### src/rtl/watch_mode_ctrl_pkg.sv
// Shared definitions for the watch mode controller: the 3-bit mode encoding seen by the
// display block and time counters, plus small mode-class helpers.
package watch_mode_ctrl_pkg;

  typedef enum logic [2:0] {
    S_STOPWATCH_HIDE_STOPPED = 3'b000,
    S_STOPWATCH_SET_H        = 3'b001,
    S_STOPWATCH_SET_M        = 3'b010,
    S_STOPWATCH_SHOW_STOPPED = 3'b011,
    S_STOPWATCH_SHOW_RUNNING = 3'b100,
    S_STOPWATCH_SW_RESET     = 3'b101,
    S_STOPWATCH_HIDE_RUNNING = 3'b110
  } state_e;

  // Debounced button events after M > A > B arbitration; at most one bit set.
  typedef struct packed {
    logic m;
    logic a;
    logic b;
  } btn_sel_t;

  function automatic logic is_run_state(state_e s);
    return (s == S_STOPWATCH_SHOW_RUNNING) || (s == S_STOPWATCH_HIDE_RUNNING);
  endfunction

  function automatic logic is_set_state(state_e s);
    return (s == S_STOPWATCH_SET_H) || (s == S_STOPWATCH_SET_M);
  endfunction

  function automatic btn_sel_t arbitrate(logic ev_m, logic ev_a, logic ev_b);
    btn_sel_t sel;
    sel.m = ev_m;
    sel.a = ev_a & ~ev_m;
    sel.b = ev_b & ~ev_m & ~ev_a;
    return sel;
  endfunction

endpackage

### src/rtl/watch_mode_ctrl_if.sv
// User-facing bundle of the watch mode controller: seconds tick, raw buttons, mode bus and
// the control pulses going to the timekeeping and stopwatch counters.
interface watch_mode_ctrl_if;

  logic       seconds_clk;
  logic       btn_mode;
  logic       btn_a;
  logic       btn_b;
  logic [2:0] state;
  logic       sw_run;
  logic       sw_clear;
  logic       inc_h;
  logic       inc_m;

  modport master (
    output seconds_clk,
    output btn_mode,
    output btn_a,
    output btn_b,
    input  state,
    input  sw_run,
    input  sw_clear,
    input  inc_h,
    input  inc_m
  );

  modport slave (
    input  seconds_clk,
    input  btn_mode,
    input  btn_a,
    input  btn_b,
    output state,
    output sw_run,
    output sw_clear,
    output inc_h,
    output inc_m
  );

endinterface

### src/rtl/watch_mode_ctrl_btn_debounce.sv
// Single-button debouncer: 2-FF synchroniser, stability counter, accepted level and a
// one-cycle pulse on each accepted press.
module btn_debounce #(
  parameter int unsigned DEB_CYCLES = 50000,
  parameter int unsigned DEB_W      = 16
) (
  input  logic clk_i,
  input  logic rst_ni,
  input  logic btn_i,
  output logic rise_o
);

  logic             sync1_q, sync2_q;
  logic [DEB_W-1:0] cnt_d, cnt_q;
  logic             stable_d, stable_q;
  logic             rise_d, rise_q;
  logic             arm_d, arm_q;

  // Synchroniser is free-running so a button held across reset is still seen as held.
  always_ff @(posedge clk_i) begin
    sync1_q <= btn_i;
    sync2_q <= sync1_q;
  end

  always_comb begin
    cnt_d    = '0;
    stable_d = stable_q;
    rise_d   = 1'b0;
    // A press is only reported once the button has been seen released since reset.
    arm_d    = arm_q | ~sync2_q;
    if (sync2_q != stable_q) begin
      if (cnt_q == DEB_W'(DEB_CYCLES - 1)) begin
        stable_d = sync2_q;
        rise_d   = sync2_q & arm_q;
      end else begin
        cnt_d = cnt_q + DEB_W'(1);
      end
    end
  end

  always_ff @(posedge clk_i) begin
    if (!rst_ni) begin
      cnt_q    <= '0;
      stable_q <= 1'b0;
      rise_q   <= 1'b0;
      arm_q    <= 1'b0;
    end else begin
      cnt_q    <= cnt_d;
      stable_q <= stable_d;
      rise_q   <= rise_d;
      arm_q    <= arm_d;
    end
  end

  assign rise_o = rise_q;

endmodule

### src/rtl/watch_mode_ctrl.sv
// Watch mode controller: debounces M/A/B, runs the mode FSM with set-mode idle timeout on
// the 1 Hz tick, and issues registered control pulses to the counters.
module watch_mode_ctrl
  import watch_mode_ctrl_pkg::*;
#(
  parameter int unsigned DEB_CYCLES = 50000,
  parameter int unsigned DEB_W      = 16,
  parameter int unsigned TIMEOUT_S  = 10
) (
  input  logic            clk,
  input  logic            reset,
  watch_mode_ctrl_if.slave bus
);

  localparam int unsigned TO_W = $clog2(TIMEOUT_S + 1);

  logic ev_m, ev_a, ev_b;

  btn_debounce #(
    .DEB_CYCLES(DEB_CYCLES),
    .DEB_W     (DEB_W)
  ) u_deb_mode (
    .clk_i (clk),
    .rst_ni(reset),
    .btn_i (bus.btn_mode),
    .rise_o(ev_m)
  );

  btn_debounce #(
    .DEB_CYCLES(DEB_CYCLES),
    .DEB_W     (DEB_W)
  ) u_deb_a (
    .clk_i (clk),
    .rst_ni(reset),
    .btn_i (bus.btn_a),
    .rise_o(ev_a)
  );

  btn_debounce #(
    .DEB_CYCLES(DEB_CYCLES),
    .DEB_W     (DEB_W)
  ) u_deb_b (
    .clk_i (clk),
    .rst_ni(reset),
    .btn_i (bus.btn_b),
    .rise_o(ev_b)
  );

  state_e          state_d, state_q;
  logic [TO_W-1:0] to_cnt_d, to_cnt_q;
  logic            sec_q;
  logic            sw_run_d, sw_run_q;
  logic            sw_clear_d, sw_clear_q;
  logic            inc_h_d, inc_h_q;
  logic            inc_m_d, inc_m_q;
  logic            sec_rise;
  logic            any_ev;
  logic            timeout_hit;
  btn_sel_t        sel;

  always_comb begin
    sel         = arbitrate(ev_m, ev_a, ev_b);
    any_ev      = ev_m | ev_a | ev_b;
    sec_rise    = bus.seconds_clk & ~sec_q;
    timeout_hit = sec_rise && (to_cnt_q == TO_W'(TIMEOUT_S - 1));

    state_d  = state_q;
    to_cnt_d = '0;
    inc_h_d  = 1'b0;
    inc_m_d  = 1'b0;

    // Any button event in a set mode restarts the idle count and beats a same-cycle timeout.
    if (is_set_state(state_q) && !any_ev && !timeout_hit) begin
      to_cnt_d = sec_rise ? to_cnt_q + TO_W'(1) : to_cnt_q;
    end

    case (state_q)
      S_STOPWATCH_HIDE_STOPPED: begin
        if (sel.m)      state_d = S_STOPWATCH_SET_H;
        else if (sel.a) state_d = S_STOPWATCH_SHOW_STOPPED;
      end
      S_STOPWATCH_SET_H: begin
        if (sel.m)            state_d = S_STOPWATCH_SET_M;
        else if (sel.b)       inc_h_d = 1'b1;
        else if (!any_ev && timeout_hit) state_d = S_STOPWATCH_HIDE_STOPPED;
      end
      S_STOPWATCH_SET_M: begin
        if (sel.m)            state_d = S_STOPWATCH_HIDE_STOPPED;
        else if (sel.b)       inc_m_d = 1'b1;
        else if (!any_ev && timeout_hit) state_d = S_STOPWATCH_HIDE_STOPPED;
      end
      S_STOPWATCH_SHOW_STOPPED: begin
        if (sel.m)      state_d = S_STOPWATCH_HIDE_STOPPED;
        else if (sel.a) state_d = S_STOPWATCH_SHOW_RUNNING;
        else if (sel.b) state_d = S_STOPWATCH_SW_RESET;
      end
      S_STOPWATCH_SHOW_RUNNING: begin
        if (sel.m)      state_d = S_STOPWATCH_HIDE_RUNNING;
        else if (sel.a) state_d = S_STOPWATCH_SHOW_STOPPED;
      end
      S_STOPWATCH_SW_RESET: begin
        state_d = S_STOPWATCH_SHOW_STOPPED;
      end
      S_STOPWATCH_HIDE_RUNNING: begin
        if (sel.m || sel.a) state_d = S_STOPWATCH_SHOW_RUNNING;
      end
      default: begin
        state_d = S_STOPWATCH_HIDE_STOPPED;
      end
    endcase

    sw_run_d   = is_run_state(state_d);
    sw_clear_d = (state_d == S_STOPWATCH_SW_RESET);
  end

  always_ff @(posedge clk) begin
    if (!reset) begin
      state_q    <= S_STOPWATCH_HIDE_STOPPED;
      to_cnt_q   <= '0;
      sec_q      <= 1'b0;
      sw_run_q   <= 1'b0;
      sw_clear_q <= 1'b0;
      inc_h_q    <= 1'b0;
      inc_m_q    <= 1'b0;
    end else begin
      state_q    <= state_d;
      to_cnt_q   <= to_cnt_d;
      sec_q      <= bus.seconds_clk;
      sw_run_q   <= sw_run_d;
      sw_clear_q <= sw_clear_d;
      inc_h_q    <= inc_h_d;
      inc_m_q    <= inc_m_d;
    end
  end

  assign bus.state    = state_q;
  assign bus.sw_run   = sw_run_q;
  assign bus.sw_clear = sw_clear_q;
  assign bus.inc_h    = inc_h_q;
  assign bus.inc_m    = inc_m_q;

endmodule

### src/flat_wrapper.sv
// flat-port wrapper written by rule: the top's interface ports become plain ports
module watch_mode_ctrl_flat import watch_mode_ctrl_pkg::*;
#(
  parameter int unsigned DEB_CYCLES = 50000,
  parameter int unsigned DEB_W      = 16,
  parameter int unsigned TIMEOUT_S  = 10
)
  (clk, reset, bus_seconds_clk, bus_btn_mode, bus_btn_a, bus_btn_b, bus_state, bus_sw_run, bus_sw_clear, bus_inc_h, bus_inc_m);
  watch_mode_ctrl_if bus_i ();
  input  logic clk;
  input  logic reset;
  input wire logic [$bits(bus_i.seconds_clk)-1:0] bus_seconds_clk;
  input wire logic [$bits(bus_i.btn_mode)-1:0] bus_btn_mode;
  input wire logic [$bits(bus_i.btn_a)-1:0] bus_btn_a;
  input wire logic [$bits(bus_i.btn_b)-1:0] bus_btn_b;
  output wire logic [$bits(bus_i.state)-1:0] bus_state;
  output wire logic [$bits(bus_i.sw_run)-1:0] bus_sw_run;
  output wire logic [$bits(bus_i.sw_clear)-1:0] bus_sw_clear;
  output wire logic [$bits(bus_i.inc_h)-1:0] bus_inc_h;
  output wire logic [$bits(bus_i.inc_m)-1:0] bus_inc_m;
  assign bus_i.seconds_clk = bus_seconds_clk;
  assign bus_i.btn_mode = bus_btn_mode;
  assign bus_i.btn_a = bus_btn_a;
  assign bus_i.btn_b = bus_btn_b;
  assign bus_state = bus_i.state;
  assign bus_sw_run = bus_i.sw_run;
  assign bus_sw_clear = bus_i.sw_clear;
  assign bus_inc_h = bus_i.inc_h;
  assign bus_inc_m = bus_i.inc_m;
  watch_mode_ctrl #(.DEB_CYCLES(DEB_CYCLES), .DEB_W(DEB_W), .TIMEOUT_S(TIMEOUT_S)) u_core (.clk(clk), .reset(reset), .bus(bus_i));
endmodule
### config.mk
export PLATFORM = asap7
export DESIGN_NAME = watch_mode_ctrl_flat
export DESIGN_NICKNAME = d
export VERILOG_FILES = /design/src/rtl/watch_mode_ctrl_pkg.sv /design/src/rtl/watch_mode_ctrl_if.sv /design/src/rtl/watch_mode_ctrl_btn_debounce.sv /design/src/rtl/watch_mode_ctrl.sv /design/src/flat_wrapper.sv
export SDC_FILE = /design/constraint.sdc
export NUM_CORES = 1
export LEC_CHECK = 0
export ABC_AREA = 1
export BUFFER_PORTS_ARGS = -buffer_cell BUFx3_ASAP7_75t_R
export CORE_MARGIN = 0.5
export CORE_UTILIZATION = 34
export CORNER = TC
export CTS_BUF_LIST = BUFx4_ASAP7_75t_R BUFx8_ASAP7_75t_R
export CTS_CLUSTER_DIAMETER = 8
export DETAILED_ROUTE_END_ITERATION = 6
export PLACE_DENSITY = 0.62
export SYNTH_ARGS = -nofsm -noshare
export SYNTH_HDL_FRONTEND = slang
export SYNTH_HIERARCHICAL = 1
export SYNTH_MINIMUM_KEEP_SIZE = 0
export SYNTH_SLANG_ARGS = --single-unit
### constraint.sdc
# times in ps, capacitances in fF
create_clock -name clk -period 250 [get_ports clk]
set_clock_uncertainty 10 [all_clocks]
set_input_delay 37.5 -clock clk [delete_from_list [all_inputs] [get_ports clk]]
set_output_delay 37.5 -clock clk [all_outputs]
set_load 10 [all_outputs]
After elaboration in Yosys (flattened, before gate mapping)

Cells that the tools add are included.

Bits in registers: 75
Input port bits: 6
Logic and storage cells: 103

$add $sub $neg: 4
Equal/unequal tests: 16
Multiplexer cells: 14
Bitwise gates (word level): 22
Reduce and logical (&&, ||, !) cells: 22

Operators by type and width:

| operator                                                              | count |
|---|---|
| 16-bit by 1-bit adder with 16-bit output, second input constant       | 3 |
| 16-bit equality test, second input constant                           | 3 |
| 3-bit two-way mux                                                     | 11 |
| 3-bit case mux with 7 select lines                                    | 1 |
| 3-bit equality test, second input constant                            | 6 |
| 2-bit AND reduction                                                   | 6 |
| 1-bit inverter                                                        | 10 |
| 3-bit AND reduction                                                   | 3 |
| 3-bit OR reduction                                                    | 3 |
| 1-bit AND                                                             | 7 |
| 3-bit by 2-bit equality test with 1-bit output, second input constant | 2 |
| 1-bit bitwise OR                                                      | 5 |
| 4-bit by 1-bit adder with 4-bit output, second input constant         | 1 |
| 4-bit equality test, second input constant                            | 1 |
| 1-bit logical AND                                                     | 4 |
| 3-bit by 1-bit equality test with 1-bit output, second input constant | 1 |
| 3-bit logical NOT                                                     | 1 |
| 1-bit logical OR                                                      | 3 |
| 1-bit != test                                                         | 3 |
| 1-bit logical NOT                                                     | 2 |
| 1-bit two-way mux                                                     | 2 |

Longest topological paths before layout

Gate-level depths: netlist of run 1.

Depth after elaboration: 10
Gate-level depth with buffers: 8
Mapped depth without buffers: 8

Cells and area by module

Netlist of run 1, hierarchy kept.

By module, submodules not included:

| module          | instances | cells each | area an instance (sq um) | sequential area each (sq um) |
|---|---|---|---|---|
| btn_debounce    | 3         | 144        | 18.473                   | 6.124 |
| watch_mode_ctrl | 1         | 89         | 11.227                   | 3.499 |

Worst setup path after synthesis of run 1

Ideal clock, no wire load.

Kind: register -> register
Start point: reg u_core.u_deb_a.cnt_q[5]
End point: reg u_core.u_deb_a.cnt_q[9]
Library setup time: 21.4 ps
Arrival: 208.0 ps
Data required time: 218.6 ps
Path slack: 10.7 ps
Stages on the path, launching flop included: 7
Buffers on the path: 1
Clock period less this slack: 239.3 ps
Cell sequence: DFFHQNx1 > NOR2x1 > NAND2x1 > NOR2x1 > BUFx3 > AO21x1 > AOI21x1

Longest elaborated chain between the ends: 2

RTL lines:

| element                                                                                          | line                               | RTL |
|---|---|---|
| from (decl)                                                                                      | watch_mode_ctrl_btn_debounce.sv:14 | `logic [DEB_W-1:0] cnt_d, cnt_q;` |
| from (signal assigned)                                                                           | watch_mode_ctrl_btn_debounce.sv:48 | `cnt_q <= cnt_d;` |
| parallel branches: the longest is 2 deep, another holds 16-bit by 1-bit adder with 16-bit output | -                                  |  |

Several ways; the timed one is not identified.
A chain may end at the register's enable or synchronous reset.

Worst setup path after layout of run 1

Start point: reg u_core.state_q[0], in the netlist u_core/bus.state[0]
End point: out bus_state[0]

RTL lines:

| element                | line                   | RTL |
|---|---|---|
| from (decl)            | watch_mode_ctrl.sv:49  | `state_e state_d, state_q;` |
| from (signal assigned) | watch_mode_ctrl.sv:126 | `state_q <= state_d;` |
| to (decl)              | flat_wrapper.sv:16     | `output wire logic [$bits(bus_i.state)-1:0] bus_state;` |

No word-level cell between the ends.

==> impl_metrics.toml, run 1 <==
[finish]
ff_latch_area_um2 = 21.9
nNetsFinal = 594
antennaDiodeCount = 0
drive_gt1_share_pct = 32.6
multiInputGateArea_um2 = 39.3
final_core_util_pct = 39.3
fill_cells = 955
area_growth_pct = 13.1
final_cell_area_um2 = 75.4

[synthesis]
synth_comb_area_leader = "simple AND/OR/NAND/NOR gates"
ys_ff_latch = 75
avgSynthCellArea_um2 = 0.128
yosysUniqueCellTypes = 27
netlist_instances = 521
seq_area_frac_synth_pct = 32.8
synth_top_cell_by_area = "DFFHQNx1"
yosysTopAreaCellShare_pct = 32.8
synthArstFlopShare_pct = 0
synthSimpleGateAreaFrac_pct = 41.5
ys_warn_count = 36
yosys.area_share.adder_pct = 0
synth.most_common_cell = "NOR2x1"
synth_ff_type = "DFFHQNx1"
synth_nets = 527
synth_compound_area_share_pct = 11.4
synth_xor_area_share_pct = 6.02
syn_area_um2 = 66.6
synthTopCellsByArea = "DFFHQNx1 33%, NOR2x1 11%, NAND2x1 9.7%"
synth.top_cells.by_count = "80 x NOR2x1, 75 x DFFHQNx1, 74 x NAND2x1, 58 x INVx1, 34 x AOI21x1"

[floorplan]
start_util_pct = 34.7
std_cell_rows = 51
die_area_um2 = 225
core_area_um2 = 192
die_h_um = 15
io_pins = 13
dieWidth_um = 15

[global_route]
grt_pass1_wl_um = 1600
first_global_vias = 3843
use_m4_pct = 1.76
busiest_layer = "M2"
grt.m2_usage_pct = 11.7
gr-total-overflow = 0
grtUsageTotal_pct = 5.40
m3_usage_pct = 11.2
grt_max_degree = 15

[detailed_routing]
wl_per_cell_um = 1.33
drc_errors = 0
vias = 3897
m3_length_um = 468
wl_m2_um = 401
first_pass_iters = 4
routed_via_density = 5.62
drt_wl_total_um = 921
drt_iter0_markers = 48
wl_m4_um = 35
ant_nets = 0

[cts]
cts_max_level = 3
clkSinkCount = 75
clk_pin_slew_worst_paths_ps = 24
numCtsBuffers = 9
clk_latency_ps = 64
cts_root_buffer = "BUFx4"
cts_tree = "built"
cts_buffer_depth = 2

[setup_path]
crit_family = "flip-flops"
critPathSlowestCell = "DFFHQNx2"
critPathMaxFanout = 7
r2r_end = "u_core/u_deb_a/cnt_q[0]"
slowest_delay_ps = 80
crit_chain = "INVx4 -> BUFx3"
cp_data_required_time_ps = 203
rrSetupSlack_ps = 12
cp.arrival_ps = 193
path_buf_inv = 2
start_kind = "register"
reg2reg_from = "u_core/u_deb_a/cnt_q[5]"
criticalPathCategory = "reg2out"
reg2reg_depth = 7
cp-end-kind = "output pin"

[power]
ir_drop_mv = 2.05
power.density_nw_per_um2 = 8080
total_power_mw = 0.609
p_leak_nw = 71.7

[flow_run]
maxCapViolations = 0

[placement]
place_hpwl_um = 718
dpl_cell_area_um2 = 72.5
gp_congestion = 0.527
port_buffers = 12

[timing]
layout_worst_path_cycle_share_pct = 96.2
hold_violations = 0
finalMaxSlewViolations = 0
worst_slew_pin_slew_ps = 57.4
slew_headroom_pct = 82.1
fin_crit_ps = 240
fin_tns_setup_ps = 0
max_freq_mhz = 4160
rsz0062_at_grt = "no"
setup_viol = 0

[min_path]
hold_start = "reset"
hold_depth = 4
hold_class = "in2reg"
hold_path_end = "u_core/u_deb_a/stable_q"

[status]
status = "finished, final reports clean"
metrics by stage:
stage          hold WS [ps]  std cells  setup slack [ps]
6_report               13.0        694              9.58
5_1_grt                9.04        694              1.86
4_1_cts                9.99        690              1.84
3_5_place_dp           31.8        662              13.4
3_3_place_gp           31.7        662              16.6
2_1_floorplan          16.9        521              10.7
worst min-delay path, delay by kind of cell:
kind	cells	cell delay, ps
simple gates	1	9
compound gates	1	11
buf+inv	2	42
worst max-delay path by stage:
stage	startpoint	endpoint	slack [ps]	cells after the start
floorplan	u_core/u_deb_a/cnt_q[5]	u_core/u_deb_a/cnt_q[9]	11	6
global placement	u_core/u_deb_a/cnt_q[0]	u_core/u_deb_a/cnt_q[5]	17	6
detailed placement	u_core/u_deb_a/cnt_q[5]	u_core/u_deb_a/cnt_q[0]	13	7
CTS	u_core/bus.state[0]	bus_state[0]	2	2
global route	u_core/bus.state[0]	bus_state[0]	2	2
finish	u_core/bus.state[0]	bus_state[0]	10	2
area by class of cell:
class	instances	share of cell area, %
Clock inverter	2	0.193
Inverter	66	4.23
Timing Repair Buffer	73	8.62
Tap cell	102	3.94
Sequential cell	75	29.1
Clock buffer	13	1.86
Multi-Input combinational cell	363	52.1
power breakdown:
group	total (mW)	internal (mW)	switching (mW)
registers	0.359	0.355	0.00376
logic	0.0272	0.0129	0.0142
clock network	0.223	0.102	0.121
kinds of logic after synthesis:
| kind of cell | Yosys count |
|---|---|
| AOI/OAI and AO/OA | 72 |
| xor gates and xnor gates | 25 |
| buffers and inverters | 83 |
| DFF | 75 |
| and+or+nand+nor | 266 |
timing repair:
item	CTS	global route
setup buffers	1	4
gates resized for setup	2	1
hold buffers	12	0
hold endpoints to repair	9	0
endpoints found under the setup margin	2	2
layout by cell type (no fill, tap or decap), drive strengths merged, types with 6 or more instances in the layout:
cell type,n
NAND3,24
NAND2,80
XOR2,23
AND3,12
AND2,36
OR4,6
AOI21,34
NOR2,101
INV,68
BUF,86
AO21,28
OAI21,6
DFFHQN,75
state kept, by name (all words and copies together) (netlist names), 3 cells and up:
register / flops
u_core/bus.state: 3
u_core/to_cnt_q: 4
u_core/u_deb_a/cnt_q: 16
u_core/u_deb_b/cnt_q: 16
u_core/u_deb_mode/cnt_q: 16
layer usage:
layer | vias up | part of all wire [%]
M1 | 1744 | -
M2 | 2086 | 44
M3 | 54 | 51
M4 | 13 | 3.8
M5 | 0 | 1.5
M6 | 0 | 0
M7 | - | 0
No activity file was read; power rests on OpenSTA's default activity.
==> inputs of run 2 (changes only) <==
Settings changed: CELL_PAD_IN_SITES_DETAIL_PLACEMENT from default to 1, CELL_PAD_IN_SITES_GLOBAL_PLACEMENT from default to 1, PLACE_DENSITY 0.62 to 0.71, RECOVER_POWER from default to 50.
==> run 2 against run 1 <==
Final area grew 0.35%. Critical endpoint is now u_core/u_deb_a/cnt_q[11]. Total power grew 0.33%. Utilization grew 0.14 points. Largest power group unchanged. Wire length grew 9.4%. Sequential power is essentially flat. Setup slack lost 0.78 ps. Highest routed layer unchanged. Fmax shrank 0.32%. Global-route usage grew 0.44 points.
==> impl_metrics.toml, run 2 (same netlist as run 1, synthesis figures left out) <==
[min_path]
hold_start = "bus_btn_a"
hold_depth = 4
hold_path_end = "u_core/u_deb_a/sync1_q"
hold_class = "in2reg"

[placement]
place_hpwl_um = 795
gp_congestion = 0.533
port_buffers = 12

[setup_path]
critPathSlowestCell = "DFFHQNx1"
start_kind = "register"
r2r_end = "u_core/u_deb_a/cnt_q[11]"
crit_chain = "NOR2x2 -> NAND2x2 -> NOR2x2 -> AOI21x1 -> INVx5 -> AOI21x1"
cp-end-kind = "register"
cp.arrival_ps = 280
reg2reg_from = "u_core/u_deb_a/cnt_q[0]"
slowest_delay_ps = 68
cp_data_required_time_ps = 289
reg2reg_depth = 6
rrSetupSlack_ps = 9
critPathMaxFanout = 10
criticalPathCategory = "reg2reg"

[timing]
max_freq_mhz = 4150
fin_tns_setup_ps = 0
fin_crit_ps = 241
setup_viol = 0
worst_slew_pin_slew_ps = 71.7
layout_worst_path_cycle_share_pct = 96.5
hold_violations = 0
rsz0062_at_grt = "no"
slew_headroom_pct = 77.6
finalMaxSlewViolations = 0

[finish]
nNetsFinal = 599
area_growth_pct = 13.5
top_regs = "u_core/u_deb_a/cnt_q (16), u_core/u_deb_b/cnt_q (16), u_core/u_deb_mode/cnt_q (16)"
layout_commonest_cell = "NOR2x1"
layout_common_cells = "80 x NOR2x1, 74 x NAND2x1, 72 x DFFHQNx1"
final_core_util_pct = 39.4
antennaDiodeCount = 0
drive_gt1_share_pct = 33.1

[floorplan]
std_cell_rows = 51
start_util_pct = 34.7
die_h_um = 15
die_area_um2 = 225
dieWidth_um = 15
io_pins = 13
core_area_um2 = 192

[power]
ir_drop_mv = 2.18
internal-power_mw = 0.466
p_clk_share_pct = 36.9
total_power_mw = 0.611
power.density_nw_per_um2 = 8070
seqPwrFrac_pct = 58.7
sw_frac_of_total_pct = 23.7
power_frac_comb_pct = 4.4
p_leak_nw = 72.0
power.switching_mw = 0.145

[cts]
numCtsBuffers = 9
cts_tree = "built"
cts_buffer_depth = 2
cts_root_buffer = "BUFx4"
clk_pin_slew_worst_paths_ps = 25
clk_latency_ps = 64
clkSinkCount = 75
cts_max_level = 3

[detailed_routing]
drt_iter0_markers = 39
wl_per_cell_um = 1.44
vias = 3979
drt_wl_total_um = 1010
drc_errors = 0
first_pass_iters = 2
routed_via_density = 5.68
ant_nets = 0

[global_route]
grt_max_degree = 15
grtUsageTotal_pct = 5.84
first_global_vias = 4119
gr-total-overflow = 0
grt_pass1_wl_um = 1740

[status]
status = "finished, final reports clean"

[flow_run]
maxCapViolations = 0
## run 2: power by group through the flow
stage               Clock (mW)  Combinational, mW  Sequential [mW]
finish                   0.225             0.0267            0.359
global route             0.243             0.0281            0.359
CTS                      0.232             0.0274            0.359
detailed placement           0             0.0240            0.374
global placement             0             0.0237            0.374
floorplan                    0             0.0169            0.374
## run 2: final cells by class
type                            instances  area [um2]
Tap cell                              102        2.97
Multi-Input combinational cell        363        39.3
Clock inverter                          4       0.306
Timing Repair Buffer                   78        6.72
Fill cell                            1214         116
Clock buffer                           12        1.30
Sequential cell                        75        21.9
Inverter                               66        3.18
## run 2: worst max-delay path by stage
stage,slack [ps],depth (start not counted),from,end
2_1_floorplan,11,6,u_core/u_deb_a/cnt_q[5],u_core/u_deb_a/cnt_q[9]
3_3_place_gp,12,6,u_core/u_deb_a/cnt_q[0],u_core/u_deb_a/cnt_q[0]
3_5_place_dp,10,6,u_core/u_deb_a/cnt_q[0],u_core/u_deb_a/cnt_q[1]
4_1_cts,4,2,u_core/bus.state[0],bus_state[0]
5_1_grt,2,6,u_core/u_deb_a/cnt_q[0],u_core/u_deb_a/cnt_q[11]
6_report,9,6,u_core/u_deb_a/cnt_q[0],u_core/u_deb_a/cnt_q[11]
## run 2: critical path: cells and delay by family (launching register included)
kind / cells / cell delay, ps
buf+inv: 1 / 24
compound gates: 2 / 48
flops: 1 / 68
simple gates: 3 / 70
## run 2: per-stage QoR
stage               cells  setup slack [ps]  hold WS, ps  cell area (um2)
floorplan             521              10.7         16.9             66.6
global placement      664              12.1         31.8             72.6
global route          700              1.53         8.29             75.7
CTS                   694              3.96         8.49             75.3
detailed placement    664              9.72         31.9             72.6
finish                700              8.80         13.6             75.7
## run 2: what timing repair did
action                                  4_1_cts  5_1_grt
endpoints found under the hold margin         8        0
gates resized for setup                       3        0
setup buffers                                 1        6
hold buffers                                 13        0
endpoints found under the setup margin        3        2
pin swaps                                     0        0
## run 2: metal layers
metal | wire length (um) | vias to the layer above | GRT usage, %
M7 | 0 | - | 0
M6 | 0 | 0 | 0
M5 | 20 | 0 | 2.06
M4 | 31 | 15 | 1.29
M3 | 518 | 54 | 12.0
M2 | 437 | 2155 | 13.1
M1 | - | 1755 | -
